[src/rtl/cache_bank_arbiter.sv]
// Round-robin arbiter sharing one dual-port cache bank among NUM_REQ requesters, with same-line hazard blocking.
// Define CACHE_ARB_PERF_EN to add the perf_grants / perf_conflicts counters.
`ifndef CACHE_BANK_ADDRESS_WIDTH
`define CACHE_BANK_ADDRESS_WIDTH 10
`endif
`ifndef DATA_WIDTH
`define DATA_WIDTH 32
`endif

module cache_bank_arbiter #(
    parameter int NUM_REQ = 4,
    parameter int ADDR_W  = `CACHE_BANK_ADDRESS_WIDTH,
    parameter int DATA_W  = `DATA_WIDTH
) (
    input  logic                        clk,
    input  logic                        reset,
    input  logic [NUM_REQ-1:0]          req_valid,
    input  logic [NUM_REQ-1:0]          req_we,
    input  logic [NUM_REQ*ADDR_W-1:0]   req_addr,
    input  logic [NUM_REQ*DATA_W-1:0]   req_wdata,
    output logic [NUM_REQ-1:0]          req_gnt,
    output logic [NUM_REQ-1:0]          rsp_valid,
    output logic [NUM_REQ*DATA_W-1:0]   rsp_data,
    output logic [NUM_REQ-1:0]          rsp_written,
`ifdef CACHE_ARB_PERF_EN
    output logic [31:0]                 perf_grants,
    output logic [31:0]                 perf_conflicts,
`endif
    output logic [ADDR_W-1:0]           bank_addr_A,
    output logic [ADDR_W-1:0]           bank_addr_B,
    output logic [DATA_W-1:0]           bank_din_A,
    output logic [DATA_W-1:0]           bank_din_B,
    output logic                        bank_we_n_A,
    output logic                        bank_we_n_B,
    input  logic [DATA_W-1:0]           bank_dout_A,
    input  logic [DATA_W-1:0]           bank_dout_B,
    input  logic                        bank_wr_A,
    input  logic                        bank_wr_B
);
    localparam int ID_W = $clog2(NUM_REQ);
    typedef logic [ID_W-1:0] id_t;

    logic [ADDR_W-1:0]  addr_arr  [NUM_REQ];
    logic [DATA_W-1:0]  wdata_arr [NUM_REQ];
    logic [NUM_REQ-1:0] conflict_a;

    id_t  rr_ptr_reg, rr_ptr_next;
    logic a_found, b_found;
    id_t  a_id, b_id, last_id;
    id_t  scan_a_idx, scan_b_idx;
    logic past_a;

    logic tag_a_valid_reg, tag_b_valid_reg;
    id_t  tag_a_id_reg, tag_b_id_reg;

    // Position k of the round-robin scan starting at base.
    function automatic id_t rot_idx(input id_t base, input int k);
        int s;
        s = int'(base) + k;
        if (s >= NUM_REQ) begin
            s = s - NUM_REQ;
        end
        return id_t'(s);
    endfunction

    for (genvar gi = 0; gi < NUM_REQ; gi++) begin : g_req
        assign addr_arr[gi]   = req_addr[gi*ADDR_W +: ADDR_W];
        assign wdata_arr[gi]  = req_wdata[gi*DATA_W +: DATA_W];
        assign conflict_a[gi] = a_found && (addr_arr[gi] == addr_arr[a_id])
                                && (req_we[gi] || req_we[a_id]);
    end

    // Port A: first valid requester in round-robin order.
    always_comb begin
        a_found    = 1'b0;
        a_id       = '0;
        scan_a_idx = '0;
        for (int k = 0; k < NUM_REQ; k++) begin
            scan_a_idx = rot_idx(rr_ptr_reg, k);
            if (!a_found && !reset && req_valid[scan_a_idx]) begin
                a_found = 1'b1;
                a_id    = scan_a_idx;
            end
        end
    end

`ifdef CACHE_ARB_PERF_EN
    logic skipped;
`endif

    // Port B: continue the scan past A, skipping requesters that would hazard with A.
    always_comb begin
        b_found    = 1'b0;
        b_id       = '0;
        past_a     = 1'b0;
        scan_b_idx = '0;
`ifdef CACHE_ARB_PERF_EN
        skipped    = 1'b0;
`endif
        for (int k = 0; k < NUM_REQ; k++) begin
            scan_b_idx = rot_idx(rr_ptr_reg, k);
            if (past_a && !b_found && req_valid[scan_b_idx]) begin
                if (conflict_a[scan_b_idx]) begin
`ifdef CACHE_ARB_PERF_EN
                    skipped = 1'b1;
`endif
                end else begin
                    b_found = 1'b1;
                    b_id    = scan_b_idx;
                end
            end
            if (a_found && (scan_b_idx == a_id)) begin
                past_a = 1'b1;
            end
        end
    end

    always_comb begin
        req_gnt     = '0;
        bank_addr_A = '0;
        bank_din_A  = '0;
        bank_we_n_A = 1'b1;
        bank_addr_B = '0;
        bank_din_B  = '0;
        bank_we_n_B = 1'b1;
        if (a_found) begin
            req_gnt[a_id] = 1'b1;
            bank_addr_A   = addr_arr[a_id];
            if (req_we[a_id]) begin
                bank_we_n_A = 1'b0;
                bank_din_A  = wdata_arr[a_id];
            end
        end
        if (b_found) begin
            req_gnt[b_id] = 1'b1;
            bank_addr_B   = addr_arr[b_id];
            if (req_we[b_id]) begin
                bank_we_n_B = 1'b0;
                bank_din_B  = wdata_arr[b_id];
            end
        end
    end

    // Priority moves just past the last requester granted this cycle.
    always_comb begin
        rr_ptr_next = rr_ptr_reg;
        last_id     = b_found ? b_id : a_id;
        if (a_found) begin
            rr_ptr_next = (last_id == id_t'(NUM_REQ - 1)) ? '0 : last_id + id_t'(1);
        end
    end

    always_ff @(posedge clk) begin
        if (reset) begin
            rr_ptr_reg      <= '0;
            tag_a_valid_reg <= 1'b0;
            tag_b_valid_reg <= 1'b0;
            tag_a_id_reg    <= '0;
            tag_b_id_reg    <= '0;
        end else begin
            rr_ptr_reg      <= rr_ptr_next;
            tag_a_valid_reg <= a_found && !req_we[a_id];
            tag_b_valid_reg <= b_found && !req_we[b_id];
            tag_a_id_reg    <= a_id;
            tag_b_id_reg    <= b_id;
        end
    end

    // Bank read data arrives one cycle after the grant; steer it by the stored tag.
    always_comb begin
        rsp_valid   = '0;
        rsp_data    = '0;
        rsp_written = '0;
        if (tag_a_valid_reg && !reset) begin
            rsp_valid[tag_a_id_reg]                           = 1'b1;
            rsp_data[int'(tag_a_id_reg)*DATA_W +: DATA_W]     = bank_dout_A;
            rsp_written[tag_a_id_reg]                         = bank_wr_A;
        end
        if (tag_b_valid_reg && !reset) begin
            rsp_valid[tag_b_id_reg]                           = 1'b1;
            rsp_data[int'(tag_b_id_reg)*DATA_W +: DATA_W]     = bank_dout_B;
            rsp_written[tag_b_id_reg]                         = bank_wr_B;
        end
    end

`ifdef CACHE_ARB_PERF_EN
    logic [31:0] perf_grants_reg, perf_conflicts_reg;
    logic [1:0]  grant_cnt;

    assign grant_cnt = {1'b0, a_found} + {1'b0, b_found};

    always_ff @(posedge clk) begin
        if (reset) begin
            perf_grants_reg    <= '0;
            perf_conflicts_reg <= '0;
        end else begin
            if (perf_grants_reg > (32'hFFFF_FFFF - {30'd0, grant_cnt})) begin
                perf_grants_reg <= '1;
            end else begin
                perf_grants_reg <= perf_grants_reg + {30'd0, grant_cnt};
            end
            if (skipped && (perf_conflicts_reg != '1)) begin
                perf_conflicts_reg <= perf_conflicts_reg + 32'd1;
            end
        end
    end

    assign perf_grants    = perf_grants_reg;
    assign perf_conflicts = perf_conflicts_reg;
`endif

endmodule
[config.mk]
export PLATFORM = asap7
export DESIGN_NAME = cache_bank_arbiter
export DESIGN_NICKNAME = d
export VERILOG_FILES = /design/src/rtl/cache_bank_arbiter.sv
export SDC_FILE = /design/constraint.sdc
export NUM_CORES = 1
export LEC_CHECK = 0
export BUFFER_PORTS_ARGS = -buffer_cell BUFx4_ASAP7_75t_R
export CAP_MARGIN = 5
export CORE_MARGIN = 1
export CORE_UTILIZATION = 42
export CORNER = WC
export DETAILED_ROUTE_END_ITERATION = 12
export GPL_ROUTABILITY_DRIVEN = 0
export PLACE_DENSITY = 0.69
export SLEW_MARGIN = 20
export SYNTH_ARGS = -nofsm -noshare
export SYNTH_HDL_FRONTEND = slang
export SYNTH_SLANG_ARGS = --single-unit
[constraint.sdc]
# times in ps, capacitances in fF
create_clock -name clk -period 4150 [get_ports clk]
set_clock_uncertainty 5 [all_clocks]
set_input_delay 622.5 -clock clk [delete_from_list [all_inputs] [get_ports clk]]
set_output_delay 622.5 -clock clk [all_outputs]
set_load 2 [all_outputs]
==> results.cfg, run 1 <==
[finish]
nNetsFinal = 1890
layoutNonFillerInstCount = 1777
synthToLayoutAreaGrowth_pct = 28.6
final_util_pct = 54.7
antennaDiodeCount = 0
layout-drive-gt1-share_pct = 57.5

[placed_design]
port_buffers = 469
dpl.hpwl_mm = 4.11
dp.cells = 1768
dp_slack_ps = 1244

[yosys]
yosysWarningCount = 1
syn_avg_cell_area_sq_um = 0.101
synth_cell_types = 51
ys_seq_area_share_pct = 1.71
synthCells = 1351
synthFlopType = DFFHQNx1
synth.ff_latch_count = 8
synthesis.area_sq_um = 136
synth_fp_nets = 1595
synth-async-reset-ratio_pct = 0

[timing]
fmax_mhz = 350
period_needed_ps = 2856
holdWs_ps = 245
setup_tns_ps = 0
slew_violations = 0
max_slew_margin_pct = 15.0
finalSetupViolCount = 0
finalHoldViolations = 0
fin_crit_sh_pct = 68.8
rsz0062_at_grt = false
worst_slew_pin_slew_ps = 272
fin_ws_ps = 1294

[pwr]
total_leakage_power_nw = 2680
ir_drop_mv = 0.515
power_density_nw_per_um2 = 1720

[clocking]
clock-sinks = 8
root_buffer = BUFx4
clock_latency_ps = 67
cts_buffer_depth = 2
htree_levels = 1
post_cts_resized = 0
clkTransAtPathRegs_ps = 21
tritoncts = built
ctsHoldBuffers = 0
cts_buffers = 3
postCtsSetupRepairBufs = 0

[run_status]
status = complete, no violations

[drt]
wl_m4_um = 799
drt_pass1_iterations = 4
viasPerCell = 8.57
dr.first_iter.drc_count = 338
wl_m2_mm = 1.76
drc = 0
avgRoutedWirePerCell_um = 3.04
wl_mm = 5.40
wl_m3_mm = 2.52
detail-route-antenna-nets = 0
vias = 15226

[worst_setup_path]
worstPathCellList = BUFx4 -> INVx1 -> AND2x2 -> AO22x1 -> AOI22x1 -> AND3x4 -> INVx3 -> BUFx2 -> OA211x2 -> AO211x2 -> OR4x1 -> OR3x1 -> OA31x2 -> AO22x1 -> AO31x2 -> OAI21x1 -> BUFx3 -> BUFx6f -> INVx4 -> BUFx2 -> AND2x2 -> OR3x1 -> OA211x2 -> BUFx4
cp-end-kind = output pin
slowest_stage = BUFx2
worst_r2r_endpoint = rr_ptr_reg[1]$_SDFFE_PP0P_
crit_family = buffers and inverters
critical_path_cell_count = 24
arrival_ps = 2229
start_kind = input pin
reg2reg_setup_slack_ps = 2443
crit_buf_inv = 9
cp_max_fo = 49
cp-startpoint = reset
r2r.worst_path.cells = 20
crit_end = bank_din_B[29]
required_ps = 3523
r2r-start = rr_ptr_reg[0]$_SDFFE_PP0P_
cpPeakStageDelay_ps = 128
critical_path_class = input pin to output pin

[floorplan]
rows = 66
die_area_sq_um = 401
die_y_um = 20.0
io_pins = 470
fp.coreArea_sq_um = 320
fp.dieW_um = 20.0
start_util_pct = 42.5

[min_path]
hold_class = register to register
hold_depth = 2

[global_routing]
grt_usage_pct = 15.2
overflow = 0
grt_first_pass_wirelength_mm = 7.78
grt_pass1_vias = 12988
grt_max_degree = 89

[flow_run]
max_cap_viol_count = 0
routing by layer:
layer | GRT usage [%] | part of all wire, % | up-vias
M7 | 0 | 0 | -
M6 | 0 | 0 | 0
M5 | 5.17 | 6.1 | 2
M4 | 5.33 | 15 | 296
M3 | 30.2 | 47 | 1443
M2 | 33.2 | 33 | 7932
M1 | - | - | 5553
metrics by stage:
stage	instance area, sq um	power, mW
after floorplan	136	0.241
after global placement	174	0.294
after detailed placement	174	0.295
after CTS	174	0.297
after global routing	175	0.312
final	175	0.302
cell usage in the layout, fill, tap and decap left out, types with 3 or more instances in the layout:
cell	netlist	routed
OR4x1	29	29
NAND2x1	34	34
OA211x2	99	99
NAND3x1	4	4
XOR2x2	13	13
OR3x1	56	56
OA22x2	3	3
AOI211x1	19	19
AND3x1	98	98
OA21x2	47	47
INVx1	53	52
AO211x2	6	6
OAI21x1	17	17
XNOR2x2	9	9
OR2x2	43	43
OA31x2	11	11
AO221x1	10	10
AO22x1	102	102
AO31x2	8	8
OA33x2	5	5
NOR2x1	17	17
AND4x1	29	29
DFFHQNx1	8	7
AO32x1	8	8
AOI21x1	19	19
AOI22x1	6	6
BUFx2	177	17
AO21x1	170	170
NOR3x1	12	12
AND2x2	185	185
BUFx4	0	472
AND5x1	6	6
worst reg2reg max path: cells and delay by family, from the launching register on:
kind	cells	stage delay, ps
and+or+nand+nor	5	331
xor gates and xnor gates	1	67
DFF	1	182
AOI/OAI and AO/OA	9	622
buffers and inverters	5	497
layout make-up:
type,count,area [sq um]
Clock buffer,4,0.379
Timing Repair Buffer,493,50.4
Multi-Input combinational cell,1083,116
Inverter,57,2.62
Tap cell,132,3.85
Fill cell,1845,145
Sequential cell,8,2.35
worst min-delay path by stage:
stage | start | endpoint
2_1_floorplan | rr_ptr_reg[1]$_SDFFE_PP0P_ | rr_ptr_reg[1]$_SDFFE_PP0P_
3_3_place_gp | rr_ptr_reg[0]$_SDFFE_PP0P_ | tag_b_valid_reg$_SDFF_PP0_
3_5_place_dp | rr_ptr_reg[0]$_SDFFE_PP0P_ | tag_b_valid_reg$_SDFF_PP0_
4_1_cts | rr_ptr_reg[0]$_SDFFE_PP0P_ | tag_b_valid_reg$_SDFF_PP0_
5_1_grt | rr_ptr_reg[0]$_SDFFE_PP0P_ | tag_b_valid_reg$_SDFF_PP0_
6_report | rr_ptr_reg[0]$_SDFFE_PP0P_ | tag_b_valid_reg$_SDFF_PP0_
cells by family after synthesis:
group	Yosys count	synth area share, %
AND/OR/NAND/NOR	524	35.8
XOR/XNOR	22	2.59
AO/OA/AOI/OAI	537	46.5
flip-flops	8	1.71
buffers and inverters	260	13.4
synth_stat cells (all sizes together), types with 17 or more instances:
master	instances	area, sq um
AND2	187	16.5
AND3	99	8.78
AND4	29	2.96
AO21	170	14.9
AO22	103	13.5
AOI21	19	2.22
AOI211	19	3.32
BUF	203	15.6
INV	57	2.60
NAND2	36	3.27
NOR2	19	1.78
OA21	47	4.80
OA211	99	11.5
OAI21	17	1.98
OR2	43	3.76
OR3	57	5.00
OR4	29	2.96
power by group:
group | internal [mW] | switching [mW]
clock network | 0.00119 | 0.000666
registers | 0.00372 | 0.00179
logic | 0.151 | 0.141
(Power assumes the default switching activity.)
==> run 2, diff against run 1 <==
--- a/config.mk
+++ b/config.mk
@@ -12,7 +12,7 @@
 export CORNER = WC
 export DETAILED_ROUTE_END_ITERATION = 12
 export GPL_ROUTABILITY_DRIVEN = 0
-export PLACE_DENSITY = 0.69
+export PLACE_DENSITY = 0.72
 export SLEW_MARGIN = 20
 export SYNTH_ARGS = -nofsm -noshare
 export SYNTH_HDL_FRONTEND = slang
==> constraint.sdc (replaced) <==
# times in ps, capacitances in fF
create_clock -name clk -period 2330 [get_ports clk]
set_clock_uncertainty 5 [all_clocks]
set_input_delay 349.5 -clock clk [delete_from_list [all_inputs] [get_ports clk]]
set_output_delay 349.5 -clock clk [all_outputs]
set_load 2 [all_outputs]
==> run 2 against run 1 <==
Wire length shrank 1.1%. Sequential power grew 79%. Non-clock buffer count grew 1. Largest cell class unchanged. Combinational power grew 76%. Cell count is essentially flat. Die area is the same.
==> results.cfg, run 2 (same netlist as run 1, synthesis figures left out) <==
[run_status]
status = complete, no violations

[drt]
wl_mm = 5.34
drc = 0
wl_m4_um = 822
dr.first_iter.drc_count = 397
wl_m3_mm = 2.50
viasPerCell = 8.55
avgRoutedWirePerCell_um = 3.01
detail-route-antenna-nets = 0
wl_m2_mm = 1.71
vias = 15204
drt_pass1_iterations = 4

[finish]
nNetsFinal = 1891
fin_area_sq_um = 175
antennaDiodeCount = 0
final.fill_count = 1777
ff_latch_area_sq_um = 2.35
multi_input_area_sq_um = 116
synthToLayoutAreaGrowth_pct = 28.8
final_common_cell = BUFx4
layout-drive-gt1-share_pct = 57.5
final_cell_mix = 472 x BUFx4, 185 x AND2x2, 170 x AO21x1

[floorplan]
rows = 66
io_pins = 470
start_util_pct = 42.5
die_area_sq_um = 401
die_y_um = 20.0
fp.coreArea_sq_um = 320
fp.dieW_um = 20.0

[timing]
rsz0062_at_grt = false
fmax_mhz = 479
fin_crit_sh_pct = 89.7
period_needed_ps = 2090
slew_violations = 0
finalHoldViolations = 0
worst_slew_pin_slew_ps = 250
max_slew_margin_pct = 21.8
setup_tns_ps = 0
finalSetupViolCount = 0

[global_routing]
overflow = 0
grt_max_degree = 83
grt_pass1_vias = 13082
grt_usage_pct = 15.1
grt_first_pass_wirelength_mm = 7.76

[worst_setup_path]
slowest_stage = OA211x2
critical_path_class = input pin to output pin
cp_max_fo = 76
required_ps = 1976
arrival_ps = 1735
cp-end-kind = output pin
crit_family = compound AO/OA/AOI/OAI gates
crit_buf_inv = 6
start_kind = input pin
worstPathCellList = BUFx4 -> INVx1 -> AND2x2 -> AO221x1 -> OA21x2 -> AND2x4 -> INVx3 -> OA211x2 -> OAI21x1 -> AND4x1 -> AND4x1 -> AO21x1 -> AO221x1 -> AND3x1 -> OAI21x1 -> INVx4 -> BUFx2 -> NAND2x1 -> OA211x2 -> AOI211x1 -> BUFx4
cpPeakStageDelay_ps = 115

[clocking]
root_buffer = BUFx4
cts_buffer_depth = 2
tritoncts = built
clkTransAtPathRegs_ps = 22
htree_levels = 1
post_cts_resized = 0
postCtsSetupRepairBufs = 0
clock-sinks = 8
cts_buffers = 3
clock_latency_ps = 67
ctsHoldBuffers = 0

[flow_run]
max_cap_viol_count = 0

[pwr]
total_leakage_power_nw = 2690
totalPowerFinal_uw = 533
power_density_nw_per_um2 = 3040
ir_drop_mv = 1.20

[min_path]
hold_class = register to register

[placed_design]
dpl_cell_area_sq_um = 174
port_buffers = 469
dpl.hpwl_mm = 4.11
-- run 2: path summary, 6_finish.rpt --
| check | start | end | slack, ps | cells past startpoint |
|---|---|---|---|---|
| hold / removal | rr_ptr_reg[1]$_SDFFE_PP0P_ | rr_ptr_reg[1]$_SDFFE_PP0P_ | 164 | 2 |
| hold reg to reg | rr_ptr_reg[1]$_SDFFE_PP0P_ | rr_ptr_reg[1]$_SDFFE_PP0P_ | 164 | 2 |
| setup / recovery | reset | bank_addr_B[2] | 240 | 21 |
| setup reg to reg | rr_ptr_reg[0]$_SDFFE_PP0P_ | rr_ptr_reg[1]$_SDFFE_PP0P_ | 880 | 18 |
-- run 2: worst reg2reg max path: stages (launching register included) --
cell and delay, ps:
DFFHQNx2 181, INVx2 106, AO21x1 82, AO221x1 68, OA21x2 82, AND2x4 85
INVx3 136, AO211x2 101, AO21x1 39, AND5x1 69, AND5x2 77, AO32x2 72
NOR2x2 41, OA21x2 54, NAND2x2 62, INVx2 53, XNOR2x2 51, AO21x1 30
OA211x2 52
-- run 2: metrics by stage --
stage / hold slack [ps] / utilization [%] / cells / worst slack [ps]
3_5_place_dp: 158 / 54.3 / 1769 / 274
6_report: 164 / 54.8 / 1778 / 240
2_1_floorplan: 188 / - / 1351 / 643
5_1_grt: 167 / 54.8 / 1778 / 189
4_1_cts: 162 / 54.4 / 1773 / 272
3_3_place_gp: 162 / 54.3 / 1769 / 285
-- run 2: power by group --
| group | switching, mW | internal, mW | leakage (nW) |
|---|---|---|---|
| Clock | 0.00122 | 0.00212 | 5.89 |
| Sequential | 0.00324 | 0.00663 | 23.8 |
| Combinational | 0.249 | 0.268 | 2660 |
-- run 2: final cells by class --
class / instances / share of cell area [%]
multi-input cells: 1083 / 65.9
well taps: 132 / 2.19
inverters: 57 / 1.50
repair buffers: 494 / 28.8
clock buffers: 4 / 0.216
flip-flops and latches: 8 / 1.34
-- run 2: metal layers --
layer | up-vias | part of all wire (%) | track usage, %
M7 | - | 0 | 0
M4 | 275 | 15 | 5.77
M5 | 4 | 5.9 | 5.03
M6 | 2 | 0 | 0
M3 | 1538 | 47 | 30.2
M2 | 7830 | 32 | 32.2
M1 | 5555 | - | -
==> run 3, diff against run 2 <==
--- a/config.mk
+++ b/config.mk
@@ -5,7 +5,7 @@
 export SDC_FILE = /design/constraint.sdc
 export NUM_CORES = 1
 export LEC_CHECK = 0
-export BUFFER_PORTS_ARGS = -buffer_cell BUFx4_ASAP7_75t_R
+export BUFFER_PORTS_ARGS = -buffer_cell BUFx2_ASAP7_75t_R
 export CAP_MARGIN = 5
 export CORE_MARGIN = 1
 export CORE_UTILIZATION = 42
==> run 3 against run 2 <==
Sequential share of layout area increased by 0.10 points. Sequential power decreased by 2%. Critical endpoint is now bank_din_B[22]. Flip-flop and latch count unchanged. Worst setup slack improved by 34 ps. First-iteration DRC count decreased by 0.25%. Die area unchanged. Wire length decreased by 4.1%.
==> results.cfg, run 3 (same netlist as run 1, synthesis figures left out) <==
[global_routing]
grt_first_pass_wirelength_mm = 7.49
grt_pass1_vias = 13249
grt_max_degree = 92
grt_usage_pct = 14.3
overflow = 0

[finish]
nNetsFinal = 1894
final_common_cell = BUFx2
final_cell_mix = 484 x BUFx2, 185 x AND2x2, 170 x AO21x1
fin_area_sq_um = 163
antennaDiodeCount = 0
synthToLayoutAreaGrowth_pct = 19.6
layout-drive-gt1-share_pct = 57.6
final_util_pct = 50.9
layoutNonFillerInstCount = 1781

[floorplan]
die_y_um = 20.0
start_util_pct = 42.5
io_pins = 470
rows = 66
fp.dieW_um = 20.0
fp.coreArea_sq_um = 320
die_area_sq_um = 401

[worst_setup_path]
start_kind = input pin
slowest_stage = AND3x4
arrival_ps = 1701
cp_max_fo = 37
crit_buf_inv = 5
crit_family = compound AO/OA/AOI/OAI gates
required_ps = 1976
cp-end-kind = output pin
critical_path_class = input pin to output pin
crit_top_cell = BUFx2
worstPathCellList = BUFx2 -> INVx1 -> AND2x2 -> AO221x1 -> OR3x2 -> AND3x4 -> INVx3 -> AOI211x1 -> AO222x2 -> OR5x1 -> OR3x1 -> OA31x2 -> AOI211x1 -> OA31x2 -> AO221x1 -> AO211x2 -> OAI21x1 -> BUFx2 -> OA211x2 -> BUFx2
cpPeakStageDelay_ps = 101

[run_status]
status = complete, no violations

[drt]
vias = 15486
avgRoutedWirePerCell_um = 2.88
wl_mm = 5.13
dr.first_iter.drc_count = 396
drc = 0
drt_pass1_iterations = 7
detail-route-antenna-nets = 0
viasPerCell = 8.70

[clocking]
clock_latency_ps = 66
htree_levels = 1
cts_buffers = 3
post_cts_resized = 0
clkTransAtPathRegs_ps = 19
tritoncts = built
clock-sinks = 8
postCtsSetupRepairBufs = 0
ctsHoldBuffers = 0
root_buffer = BUFx4
cts_buffer_depth = 2

[flow_run]
max_cap_viol_count = 0

[timing]
fin_ws_ps = 275
slew_violations = 0
worst_slew_pin_slew_ps = 262
period_needed_ps = 2055
fin_crit_sh_pct = 88.2
setup_tns_ps = 0
holdWs_ps = 246
max_slew_margin_pct = 18.2
fmax_mhz = 487
rsz0062_at_grt = false
finalSetupViolCount = 0
finalHoldViolations = 0

[min_path]
hold_class = register to register

[pwr]
total_leakage_power_nw = 2190
ir_drop_mv = 1.10
totalPowerFinal_uw = 505
power_density_nw_per_um2 = 3100

[placed_design]
dp.cells = 1769
port_buffers = 469
dpl.hpwl_mm = 3.91
dpl_cell_area_sq_um = 160
dp_slack_ps = 289
## run 3: changes by cell type in the layout (fill, tap and decap cells not counted), sizes merged
cell  change
BUF       +3
## run 3: where the power goes
| part | internal (mW) | total [mW] | switching, mW |
|---|---|---|---|
| Clock | 0.00212 | 0.00317 | 0.00104 |
| Sequential | 0.00661 | 0.00973 | 0.00310 |
| Combinational | 0.240 | 0.492 | 0.250 |
| Total | 0.249 | 0.505 | 0.254 |
## run 3: worst register-to-register path, delay by kind of cell, from the launching register on
kind / cells / stage delay [ps]
AO/OA/AOI/OAI: 9 / 532
buffers and inverters: 7 / 444
AND/OR/NAND/NOR: 4 / 260
flip-flops: 1 / 179
XOR/XNOR: 2 / 98
## run 3: cell type report
type | instances | area (sq um)
clock buffer | 4 | 0.379
fill | 1816 | 157
inverter | 57 | 2.62
multi-input combinational | 1083 | 116
sequential | 8 | 2.35
tap | 132 | 3.85
timing repair buffer | 497 | 38.0
## run 3: per-layer routing
metal / part of all wire [%] / routed length, um / vias to the layer above / track usage [%]
M7: 0 / 0 / - / 0
M6: 0.039 / 2 / 0 / 0
M5: 7.1 / 362 / 4 / 5.88
M4: 16 / 827 / 310 / 4.94
M3: 46 / 2370 / 1634 / 28.2
M2: 31 / 1570 / 7977 / 30.9
M1: - / - / 5561 / -
## run 3: path summary, 6_finish.rpt
| check | from | cells past startpoint | slack (ps) | end |
|---|---|---|---|---|
| hold / removal | rr_ptr_reg[0]$_SDFFE_PP0P_ | 2 | 246 | tag_b_valid_reg$_SDFF_PP0_ |
| setup reg to reg | rr_ptr_reg[0]$_SDFFE_PP0P_ | 22 | 807 | rr_ptr_reg[1]$_SDFFE_PP0P_ |
| hold reg to reg | rr_ptr_reg[0]$_SDFFE_PP0P_ | 2 | 246 | tag_b_valid_reg$_SDFF_PP0_ |
| setup / recovery | reset | 20 | 275 | bank_din_B[22] |
